**src/rtl/coin_pkg.sv**
```systemverilog
// ---------------------------------------------------------------------------
// coin_pkg
// Shared types and constants for the coin acceptor front end.
//   coin_code_t : 2-bit code driven onto the vending machine coins input
//   acc_state_t : acceptor FSM state encoding
//   COIN_VALUE_*: coin values in cents
// ---------------------------------------------------------------------------
package coin_pkg;

  typedef enum logic [1:0] {
    COIN_NONE = 2'b00,
    COIN_5    = 2'b01,
    COIN_10   = 2'b10,
    COIN_25   = 2'b11
  } coin_code_t;

  typedef enum logic [2:0] {
    ST_IDLE     = 3'd0,
    ST_MEASURE  = 3'd1,
    ST_CLASSIFY = 3'd2,
    ST_EMIT     = 3'd3,
    ST_JAM      = 3'd4
  } acc_state_t;

  localparam int COIN_VALUE_5  = 5;
  localparam int COIN_VALUE_10 = 10;
  localparam int COIN_VALUE_25 = 25;

endpackage

```
**src/rtl/sense_debounce.sv**
```systemverilog
// ---------------------------------------------------------------------------
// sense_debounce
// Synchronises the raw optical coin sensor and debounces it.
//   clk        : system clock
//   rst        : asynchronous, active-low reset
//   coin_sense : raw asynchronous sensor level (1 = coin in beam)
//   deb        : debounced level
//   deb_rise   : one-cycle pulse, coincident with deb going 0->1
//   deb_fall   : one-cycle pulse, coincident with deb going 1->0
// The debounced level follows the synchronised level only after the new
// value has been seen for DEB_CYCLES consecutive cycles.
// ---------------------------------------------------------------------------
module sense_debounce #(
  parameter int SYNC_STAGES = 2,
  parameter int DEB_CYCLES  = 4
) (
  input  logic clk,
  input  logic rst,
  input  logic coin_sense,
  output logic deb,
  output logic deb_rise,
  output logic deb_fall
);

  localparam int DW = $clog2(DEB_CYCLES + 1);
  localparam logic [DW-1:0] DEB_LAST = DW'(DEB_CYCLES - 1);

  logic [SYNC_STAGES-1:0] sync_reg;
  logic [DW-1:0]          deb_cnt_reg;
  logic                   deb_reg;
  logic                   rise_reg;
  logic                   fall_reg;
  logic                   sync_lvl;

  genvar gi;
  generate
    for (gi = 0; gi < SYNC_STAGES; gi++) begin : g_sync
      logic stage_in;
      if (gi == 0) begin : g_first
        assign stage_in = coin_sense;
      end else begin : g_rest
        assign stage_in = sync_reg[gi-1];
      end
      always_ff @(posedge clk or negedge rst) begin
        if (!rst) sync_reg[gi] <= 1'b0;
        else      sync_reg[gi] <= stage_in;
      end
    end
  endgenerate

  assign sync_lvl = sync_reg[SYNC_STAGES-1];

  // The counter tracks how long the synchronised level has disagreed with
  // deb; any agreement restarts it, so short glitches never reach deb.
  always_ff @(posedge clk or negedge rst) begin
    if (!rst) begin
      deb_cnt_reg <= '0;
      deb_reg     <= 1'b0;
      rise_reg    <= 1'b0;
      fall_reg    <= 1'b0;
    end else begin
      rise_reg <= 1'b0;
      fall_reg <= 1'b0;
      if (sync_lvl != deb_reg) begin
        if (deb_cnt_reg == DEB_LAST) begin
          deb_cnt_reg <= '0;
          deb_reg     <= sync_lvl;
          rise_reg    <= sync_lvl;
          fall_reg    <= !sync_lvl;
        end else begin
          deb_cnt_reg <= deb_cnt_reg + 1'b1;
        end
      end else begin
        deb_cnt_reg <= '0;
      end
    end
  end

  assign deb      = deb_reg;
  assign deb_rise = rise_reg;
  assign deb_fall = fall_reg;

endmodule

```
**src/rtl/coin_acceptor.sv**
```systemverilog
// ---------------------------------------------------------------------------
// coin_acceptor
// Coin validator in front of the vending machine: debounces the optical
// sensor, measures the coin pulse width and classifies it.
//   clk        : system clock
//   rst        : asynchronous, active-low reset
//   coin_sense : raw sensor level (1 = coin in beam)
//   enable     : 1 = vending machine accepts coins (sampled in CLASSIFY)
//   coins      : one-cycle strobe, 00 none / 01 5c / 10 10c / 11 25c
//   reject     : one-cycle pulse, coin routed to return chute
//   jam        : level, sensor blocked for JAM_CYCLES or more
//   busy       : 1 whenever the FSM is not idle
// Optional (macro COIN_ACCEPTOR_STATS_EN):
//   stats_clr  : synchronous clear of the statistics counters
//   cnt5, cnt10, cnt25, cnt_rej : saturating strobe counters
// Raw falling edge to strobe is SYNC_STAGES + DEB_CYCLES + 2 cycles.
// ---------------------------------------------------------------------------
module coin_acceptor
  import coin_pkg::*;
#(
  parameter int SYNC_STAGES = 2,
  parameter int DEB_CYCLES  = 4,
  parameter int W5_MIN      = 8,
  parameter int W5_MAX      = 15,
  parameter int W10_MIN     = 16,
  parameter int W10_MAX     = 31,
  parameter int W25_MIN     = 32,
  parameter int W25_MAX     = 63,
  parameter int JAM_CYCLES  = 255,
  parameter int CNT_W       = 8
) (
  input  logic             clk,
  input  logic             rst,
  input  logic             coin_sense,
  input  logic             enable,
  output logic [1:0]       coins,
  output logic             reject,
  output logic             jam,
  output logic             busy
`ifdef COIN_ACCEPTOR_STATS_EN
  ,
  input  logic             stats_clr,
  output logic [CNT_W-1:0] cnt5,
  output logic [CNT_W-1:0] cnt10,
  output logic [CNT_W-1:0] cnt25,
  output logic [CNT_W-1:0] cnt_rej
`endif
);

  localparam logic [CNT_W-1:0] W5_LO  = CNT_W'(W5_MIN);
  localparam logic [CNT_W-1:0] W5_HI  = CNT_W'(W5_MAX);
  localparam logic [CNT_W-1:0] W10_LO = CNT_W'(W10_MIN);
  localparam logic [CNT_W-1:0] W10_HI = CNT_W'(W10_MAX);
  localparam logic [CNT_W-1:0] W25_LO = CNT_W'(W25_MIN);
  localparam logic [CNT_W-1:0] W25_HI = CNT_W'(W25_MAX);
  localparam logic [CNT_W-1:0] JAM_W  = CNT_W'(JAM_CYCLES);

  logic deb;
  logic deb_rise;
  logic deb_fall;

  acc_state_t       state_reg,  state_next;
  logic [CNT_W-1:0] width_reg,  width_next;
  coin_code_t       coins_reg,  coins_next;
  logic             reject_reg, reject_next;
  coin_code_t       win_code;

  sense_debounce #(
    .SYNC_STAGES (SYNC_STAGES),
    .DEB_CYCLES  (DEB_CYCLES)
  ) u_sense (
    .clk        (clk),
    .rst        (rst),
    .coin_sense (coin_sense),
    .deb        (deb),
    .deb_rise   (deb_rise),
    .deb_fall   (deb_fall)
  );

  // Window lookup on the measured width; all bounds inclusive.
  always_comb begin
    win_code = COIN_NONE;
    if (width_reg >= W5_LO && width_reg <= W5_HI)
      win_code = COIN_5;
    else if (width_reg >= W10_LO && width_reg <= W10_HI)
      win_code = COIN_10;
    else if (width_reg >= W25_LO && width_reg <= W25_HI)
      win_code = COIN_25;
  end

  always_ff @(posedge clk or negedge rst) begin
    if (!rst) begin
      state_reg  <= ST_IDLE;
      width_reg  <= '0;
      coins_reg  <= COIN_NONE;
      reject_reg <= 1'b0;
    end else begin
      state_reg  <= state_next;
      width_reg  <= width_next;
      coins_reg  <= coins_next;
      reject_reg <= reject_next;
    end
  end

  // Strobes are computed one state ahead so they leave the block registered
  // during the EMIT cycle (or on the JAM->IDLE release).
  always_comb begin
    state_next  = state_reg;
    width_next  = width_reg;
    coins_next  = COIN_NONE;
    reject_next = 1'b0;
    case (state_reg)
      ST_IDLE: begin
        if (deb_rise) begin
          state_next = ST_MEASURE;
          width_next = CNT_W'(1);
        end
      end
      ST_MEASURE: begin
        if (deb_fall) begin
          state_next = ST_CLASSIFY;
        end else if (width_reg == JAM_W) begin
          state_next = ST_JAM;
        end else if (deb) begin
          width_next = width_reg + 1'b1;
        end
      end
      ST_CLASSIFY: begin
        state_next = ST_EMIT;
        if (enable && win_code != COIN_NONE) coins_next  = win_code;
        else                                 reject_next = 1'b1;
      end
      ST_EMIT: begin
        state_next = ST_IDLE;
      end
      ST_JAM: begin
        if (deb_fall) begin
          state_next  = ST_IDLE;
          reject_next = 1'b1;
        end
      end
      default: begin
        state_next = ST_IDLE;
      end
    endcase
  end

  assign coins  = coins_reg;
  assign reject = reject_reg;
  assign jam    = (state_reg == ST_JAM);
  assign busy   = (state_reg != ST_IDLE);

`ifdef COIN_ACCEPTOR_STATS_EN
  // Counter order: 5c, 10c, 25c, reject.
  logic [3:0]       stat_inc;
  logic [CNT_W-1:0] stat_cnt [4];

  assign stat_inc = {reject_reg, coins_reg == COIN_25,
                     coins_reg == COIN_10, coins_reg == COIN_5};

  genvar gi;
  generate
    for (gi = 0; gi < 4; gi++) begin : g_stat
      always_ff @(posedge clk or negedge rst) begin
        if (!rst)
          stat_cnt[gi] <= '0;
        else if (stats_clr)
          stat_cnt[gi] <= '0;
        else if (stat_inc[gi] && stat_cnt[gi] != '1)
          stat_cnt[gi] <= stat_cnt[gi] + 1'b1;
      end
    end
  endgenerate

  assign cnt5    = stat_cnt[0];
  assign cnt10   = stat_cnt[1];
  assign cnt25   = stat_cnt[2];
  assign cnt_rej = stat_cnt[3];
`endif

endmodule
```
**config.mk**
```make
export PLATFORM = ihp-sg13g2
export DESIGN_NAME = coin_acceptor
export DESIGN_NICKNAME = d
export VERILOG_FILES = /design/src/rtl/coin_pkg.sv /design/src/rtl/sense_debounce.sv /design/src/rtl/coin_acceptor.sv
export SDC_FILE = /design/constraint.sdc
export NUM_CORES = 1
export LEC_CHECK = 0
export ABC_AREA = 1
export BUFFER_PORTS_ARGS = -buffer_cell sg13g2_buf_2
export CAP_MARGIN = 10
export CELL_PAD_IN_SITES_DETAIL_PLACEMENT = 0
export CELL_PAD_IN_SITES_GLOBAL_PLACEMENT = 1
export CORE_ASPECT_RATIO = 0.7
export CORE_MARGIN = 30
export CORE_UTILIZATION = 25
export CTS_BUF_LIST = sg13g2_buf_2 sg13g2_buf_4 sg13g2_buf_8
export DETAILED_ROUTE_END_ITERATION = 10
export PLACE_DENSITY_LB_ADDON = 0.2
export SLEW_MARGIN = 40
export SYNTH_ARGS = -nofsm -noshare
export SYNTH_HDL_FRONTEND = slang
export SYNTH_HIERARCHICAL = 1
export SYNTH_SLANG_ARGS = --single-unit
```
**constraint.sdc**
```tcl
create_clock -name clk -period 1.5 [get_ports clk]
set_clock_uncertainty 0.15 [all_clocks]
set_input_delay 0.225 -clock clk [delete_from_list [all_inputs] [get_ports clk]]
set_output_delay 0.225 -clock clk [all_outputs]
set_load 0.01 [all_outputs]
```
==> flow_summary.ini, run 1 <==
[synth]
yosysTopAreaCell = dfrbpq_1
syn-num-nets = 132
syn_area_um2 = 1930
seq_area_frac_synth_pct = 55.9
synth_top_area_share_pct = 55.9
netlist_instances = 128
synth_cell_types = 16
syn_avg_cell_area_um2 = 15.1
synth_area_leaders = dfrbpq_1, nand2_1, nor2_1, nand3_1, nor3_1
yosysWarningCount = 4
ys_ff_latch = 22

[sta]
hold_viol_final = 0
report.final.slew_viol_count = 0
fin_setup_tns_ns = 0
clock.fmax_ghz = 0.722
setup_ws_ns = 0.116
slew_headroom_pct = 89.1
period_minus_slack_ns = 1.38
post-route-period-util_pct = 92.3
hold_ws_ns = 0.0449
drv_fanout = 0
worst_slew_pin_slew_ns = 0.274
finalSetupViolations = 0
rsz0062_at_grt = false

[grt]
grt_pass1_wl_um = 5560
grt_pass1_vias = 966
antenna_found_initial = 0
grt-ovfl-total = 0
grtUsageTotal_pct = 2.29
grt_max_degree = 9

[route]
wl_um = 3390
dr_wl_metal4_um = 40
wire_per_inst_um = 21.8
vias = 897
drtIter0Drc = 28
wl_metal3_um = 1720
ant_nets = 0
wl_metal2_um = 1630
detail_route.vias_per_cell = 5.75
drc = 0
drt_first_pass_iters = 4

[setup_path]
startpoint_type = register
r2r_slack_ns = 0.12
regToRegEndpoint = width_reg[0]
timing.rr.start = width_reg[1]
critPathCaptureType = register
crit_fanout = 6
worst_r2r_path_depth = 8
crit_required_ns = 1.43
arrival_ns = 1.31
setup.worst_path.class = register to register

[hold_path]
min-delay-start = u_sense/g_sync[1].stage_in
min_to = u_sense/sync_lvl
hp-class = register to register
hold_depth = 0

[place]
dp_slack_ns = 0.0791
dpl.cell_count = 142
port-buffer-count = 8
post-dp-hpwl_um = 2520
gp_congestion = 0.490
post_dp_cell_area_um2 = 2040

[clock_network]
clockBufferDepth = 2
cts_root_buf = buf_4
clk_latency_ns = 0.19
htreeDepth = 2
cts_tree = built
cts.sinks = 22
numCtsBuffers = 5
clk_pin_slew_ns = 0.04

[finish]
drive_above_1_share_pct = 11.5
final_cells = 156
fin_area_um2 = 2190
n_antenna_cell = 0
nNetsFinal = 160
postLayoutCoreUtil_pct = 29.1
regArea_um2 = 1080
mostFrequentLayoutCells = nand2_1, dfrbpq_1, nor2_1
multi_input_area_um2 = 746
fillers = 519
largest_reg_flops = 8
final_common_cell = nand2_1
synthToLayoutAreaGrowth_pct = 13.4

[job]
cap_viol_max_count = 0

[die]
coreArea_um2 = 7520
dieArea_um2 = 22000
tap_cells = 0
io_pins = 9
fp.dieH_um = 133
initial_core_util_pct = 25.7
die_x_um = 165
row_count = 19

[outcome]
status = finished, final reports clean

[pwr]
power.leakage_nw = 338
ir_worst_vdd_v = 0.00478
p_total_mw = 1.62
power.density_nw_per_um2 = 743
power by group:
part / switching, mW / internal [mW]
Clock: 0.135 / 0.127
Sequential: 0.0506 / 0.932
Combinational: 0.251 / 0.129
what timing repair did:
action / CTS / global route
setup buffers: 0 / 6
hold buffers: 1 / 0
setup endpoints to repair: 0 / 8
gates resized for setup: 0 / 1
hold endpoints to repair: 1 / 0
worst max-delay path by stage:
stage | start | endpoint | slack [ns]
detailed placement | width_reg[0] | width_reg[0] | 0.08
CTS | width_reg[0] | width_reg[0] | 0.06
global placement | width_reg[2] | width_reg[5] | 0.15
finish | width_reg[1] | width_reg[0] | 0.12
global route | width_reg[1] | width_reg[5] | 0.007
floorplan | width_reg[0] | width_reg[7] | 0.29
metal layers:
| metal | GRT usage [%] | part of all wire [%] |
|---|---|---|
| Metal2 | 4.91 | 48 |
| Metal3 | 4.30 | 51 |
| Metal4 | 0 | 1.2 |
| Metal5 | 0 | 0 |
synth_stat cells (all sizes together):
| library cell | number |
|---|---|
| buf | 2 |
| dfrbpq | 22 |
| o21ai | 4 |
| nand4 | 3 |
| a21o | 1 |
| nor2 | 17 |
| xnor2 | 2 |
| inv | 15 |
| a21oi | 1 |
| nand2 | 36 |
| nor3 | 10 |
| nor2b | 2 |
| nand3 | 13 |
kinds of logic (layout without fill, tap and decap cells):
kind of cell	count (synthesis)	in the layout	synth area share, %
AOI/OAI and AO/OA	6	6	3.01
xor gates and xnor gates	2	2	1.51
buffers and inverters	17	45	5.46
DFF	22	22	55.9
and+or+nand+nor	81	81	34.1
final cells by class:
| type | instances | share of cell area, % |
|---|---|---|
| repair buffers | 23 | 8.71 |
| flip-flops and latches | 22 | 49.4 |
| clock buffers | 5 | 3.32 |
| multi-input cells | 89 | 34.1 |
| clock inverters | 2 | 0.498 |
| inverters | 15 | 3.98 |
worst max-delay path, stage by stage (launching register included):
cell      delay (ns)
dfrbpq_1        0.21
nand3_1         0.14
nor3_2          0.16
nand4_1         0.19
nand2_1         0.08
nand2_2         0.11
buf_1           0.13
nand3_1         0.05
nand2_1         0.05
No activity file was read; power rests on OpenSTA's default activity.
==> run 2: changes to the inputs <==
Clock period 1.5 ns to 1.8 ns, I/O delays scaled along.
==> flow_summary.ini, run 2 (synthesis results as in run 1) <==
[sta]
finalSetupViolations = 0
clock.fmax_ghz = 0.640
report.final.slew_viol_count = 0
fin_setup_tns_ns = 0
period_minus_slack_ns = 1.56
post-route-period-util_pct = 86.8
hold_viol_final = 0
slew_headroom_pct = 82.6
rsz0062_at_grt = false
drv_fanout = 0
worst_slew_pin_slew_ns = 0.436

[job]
cap_viol_max_count = 0

[finish]
largest_reg_flops = 8
mostFrequentLayoutCells = nand2_1, dfrbpq_1, nor2_1
fin_area_um2 = 2120
n_antenna_cell = 0
final_common_cell = nand2_1
drive_above_1_share_pct = 11.6
fillers = 533
nNetsFinal = 151
synthToLayoutAreaGrowth_pct = 9.88

[grt]
grt_pass1_vias = 855
grt_max_degree = 9
grtUsageTotal_pct = 2.08
grt-ovfl-total = 0
grt_pass1_wl_um = 5000
antenna_found_initial = 0

[route]
wl_metal2_um = 1620
dr_wl_metal4_um = 0
wl_um = 3150
detail_route.vias_per_cell = 5.56
ant_nets = 0
wire_per_inst_um = 21.4
drt_first_pass_iters = 3
drc = 0
drtIter0Drc = 32
wl_metal3_um = 1530
vias = 817

[place]
post-dp-hpwl_um = 2350
port-buffer-count = 8
gp_congestion = 0.490
post_dp_cell_area_um2 = 2020

[setup_path]
setup.worst_path.class = register to register
r2r_slack_ns = 0.24
critPathCaptureType = register
arrival_ns = 1.48
crit_required_ns = 1.72
startpoint_type = register
regToRegEndpoint = width_reg[4]
worst_r2r_path_depth = 9
timing.rr.start = width_reg[0]
crit_fanout = 8

[pwr]
power.leakage_nw = 340
combPwrFrac_pct = 22.4
clkPwrFrac_pct = 16.4
netSwitchingPower_mw = 0.355
power.density_nw_per_um2 = 630
ir_worst_vdd_v = 0.00638
seq_power_share_pct = 61.3
internal_power_mw = 0.980
p_sw_share_pct = 26.6

[clock_network]
cts.sinks = 22
clk_pin_slew_ns = 0.05
numCtsBuffers = 5
post-cts-setup-buffers = 0
htreeDepth = 2
clk_latency_ns = 0.19
clockBufferDepth = 2
cts_tree = built
cts_root_buf = buf_4

[die]
row_count = 19
initial_core_util_pct = 25.7
fp.dieH_um = 133
tap_cells = 0
coreArea_um2 = 7520
die_x_um = 165
dieArea_um2 = 22000
io_pins = 9

[hold_path]
min_to = u_sense/sync_lvl
min-delay-start = u_sense/g_sync[1].stage_in
hp-class = register to register
hold_depth = 0

[outcome]
status = finished, final reports clean
-- run 2: power groups by stage --
stage	Sequential [mW]	Clock, mW	Combinational [mW]
floorplan	0.816	0	0.217
global placement	0.826	0	0.296
detailed placement	0.829	0	0.296
CTS	0.819	0.227	0.301
global route	0.826	0.242	0.341
finish	0.818	0.219	0.298
-- run 2: layout make-up --
cell class	count	area (um^2)	share of cell area [%]
repair buffers	14	125	5.91
clock inverters	2	10.9	0.514
flip-flops and latches	22	1080	50.9
inverters	15	87.1	4.11
clock buffers	5	72.6	3.42
multi-input cells	89	746	35.2
-- run 2: worst max-delay path, stage by stage (launching register included) --
cell      delay, ns
dfrbpq_1       0.24
nand3_1        0.18
nor3_2         0.15
nand4_1        0.21
nand2_1        0.08
nand2_2        0.11
buf_1          0.12
nand2_2        0.08
nand2_1        0.07
nand2_1        0.04
-- run 2: layer usage --
| metal | share of wire, % | vias to the layer above | track usage [%] |
|---|---|---|---|
| Metal1 | - | 463 | - |
| Metal2 | 51 | 354 | 4.60 |
| Metal3 | 49 | 0 | 3.80 |
| Metal4 | 0 | 0 | 0 |
| Metal5 | 0 | - | 0 |
-- run 2: what timing repair did --
action                                 4_1_cts  5_1_grt
endpoints found under the hold margin        0        1
gates resized for setup                      0        0
hold buffers                                 0        1
-- run 2: through the flow --
| step | setup slack [ns] | std cells | util (%) | hold slack [ns] | power (mW) |
|---|---|---|---|---|---|
| global route | 0.0520 | 147 | 28.2 | 0.0448 | 1.41 |
| floorplan | 0.594 | 128 | - | 0.0336 | 1.03 |
| finish | 0.238 | 147 | 28.2 | 0.0422 | 1.34 |
| detailed placement | 0.237 | 139 | 26.9 | 0.0342 | 1.12 |
| global placement | 0.231 | 139 | 26.9 | 0.0356 | 1.12 |
| CTS | 0.212 | 146 | 28.0 | 0.00634 | 1.35 |
-- run 2: worst max-delay path by stage --
stage / slack (ns) / depth (start not counted) / startpoint / endpoint
final: 0.24 / 9 / width_reg[0] / width_reg[4]
after global routing: 0.05 / 9 / width_reg[0] / width_reg[5]
after CTS: 0.21 / 9 / width_reg[0] / width_reg[5]
after detailed placement: 0.24 / 9 / width_reg[0] / width_reg[5]
after global placement: 0.23 / 9 / width_reg[0] / width_reg[7]
after floorplan: 0.59 / 8 / width_reg[0] / width_reg[7]
==> run 3: changes to the inputs <==
Clock period 1.8 ns to 1.95 ns, I/O delays scaled along.
==> flow_summary.ini, run 3 (synthesis results as in run 1) <==
[route]
dr_wl_metal4_um = 2
wl_um = 3170
vias = 819
drtIter0Drc = 33
wl_metal3_um = 1560
drc = 0
drt_first_pass_iters = 4
wl_metal2_um = 1610
wire_per_inst_um = 21.7
ant_nets = 0
detail_route.vias_per_cell = 5.61

[finish]
n_antenna_cell = 0
final_common_cell = nand2_1
largest_reg_flops = 8
synthToLayoutAreaGrowth_pct = 9.03
nNetsFinal = 150
mostFrequentLayoutCells = nand2_1, dfrbpq_1, nor2_1
drive_above_1_share_pct = 11.6
fillers = 529
postLayoutCoreUtil_pct = 28.0

[setup_path]
worst_r2r_path_depth = 9
path_cells = nand3_1, nor3_2, nand4_1, nand2_1, nand2_2, buf_1, nand2_2, nand2_1, nand2_1
arrival_ns = 1.42
r2r_slack_ns = 0.45
startpoint_type = register
max_stage_delay_ns = 0.22
regToRegEndpoint = width_reg[4]
crit_required_ns = 1.87
timing.rr.start = width_reg[0]
crit_fanout = 8
critPathCaptureType = register
setup.worst_path.class = register to register
path_common_cell = nand2_1
slowest_stage = dfrbpq_1

[place]
gp_congestion = 0.490
post-dp-hpwl_um = 2440
port-buffer-count = 8

[sta]
hold_viol_final = 0
period_minus_slack_ns = 1.50
post-route-period-util_pct = 77.0
finalSetupViolations = 0
drv_fanout = 0
clock.fmax_ghz = 0.666
report.final.slew_viol_count = 0
slew_headroom_pct = 86.1
worst_slew_pin_slew_ns = 0.349
fin_setup_tns_ns = 0
rsz0062_at_grt = false

[die]
dieArea_um2 = 22000
die_x_um = 165
coreArea_um2 = 7520
fp.dieH_um = 133
row_count = 19
io_pins = 9
initial_core_util_pct = 25.7
tap_cells = 0

[clock_network]
cts_hold_buffers = 0
clk_latency_ns = 0.19
post-cts-setup-buffers = 0
clockBufferDepth = 2
numCtsBuffers = 5
clk_pin_slew_ns = 0.05
htreeDepth = 2
cts_root_buf = buf_4
cts.sinks = 22
cts.repair.resized = 0
cts_tree = built

[pwr]
power.leakage_nw = 342
power.density_nw_per_um2 = 581
ir_worst_vdd_v = 0.00388

[hold_path]
min-delay-start = coin_sense
min_to = u_sense/g_sync[1].stage_in
hp-class = input pin to register
hold_depth = 1

[grt]
grt-ovfl-total = 0
grt_max_degree = 9
grt_pass1_wl_um = 5480
grt_use_metal4_pct = 0
grtUsageTotal_pct = 2.24
use_metal3_pct = 4.06
top_usage_layer = Metal2
gr-usage-metal2_pct = 4.99
antenna_found_initial = 0
grt_pass1_vias = 949

[outcome]
status = finished, final reports clean

[job]
cap_viol_max_count = 0
==> run 3: changes by cell type in the layout (fill, tap and decap cells not counted) <==
| cell | delta |
|---|---|
| dlygate4sd3_1 | -1 |
==> run 3: metal layers <==
metal / up-vias / share of wire (%)
Metal1: 463 / -
Metal2: 354 / 51
Metal3: 2 / 49
Metal4: 0 / 0.063
Metal5: - / 0
==> run 3: where the power goes <==
part	internal, mW	switching [mW]
logic	0.0907	0.180
registers	0.715	0.0394
clock network	0.0975	0.0997
total	0.903	0.319
==> run 3: worst max path at each step <==
stage / start / to / cells past startpoint
2_1_floorplan: width_reg[0] / width_reg[7] / 8
3_3_place_gp: width_reg[1] / width_reg[0] / 9
3_5_place_dp: width_reg[0] / width_reg[3] / 9
4_1_cts: width_reg[0] / width_reg[2] / 9
5_1_grt: width_reg[0] / width_reg[7] / 9
6_report: width_reg[0] / width_reg[4] / 9
==> run 3: through the flow <==
stage	area (um^2)	std cells	hold WS, ns	setup WS [ns]	total power [mW]
after floorplan	1930	128	0.0336	0.744	0.954
after global routing	2100	146	0.0193	0.217	1.30
final	2100	146	0.0383	0.448	1.22
after detailed placement	2020	139	0.0379	0.446	1.04
after CTS	2100	146	0.0300	0.433	1.24
after global placement	2020	139	0.0344	0.521	1.04
==> run 3: cell type report <==
class                           count  area [um^2]  area share (%)
Multi-Input combinational cell     89          746            35.5
Clock inverter                      2         10.9           0.518
Clock buffer                        5         72.6            3.45
Inverter                           15         87.1            4.14
Timing Repair Buffer               13          109            5.18
Sequential cell                    22         1080            51.3
==> run 3: worst max-delay path, delay by kind of cell, from the launching register on <==
| kind | cells | cell delay (ns) |
|---|---|---|
| DFF | 1 | 0.22 |
| buffers and inverters | 1 | 0.13 |
| and+or+nand+nor | 8 | 0.87 |
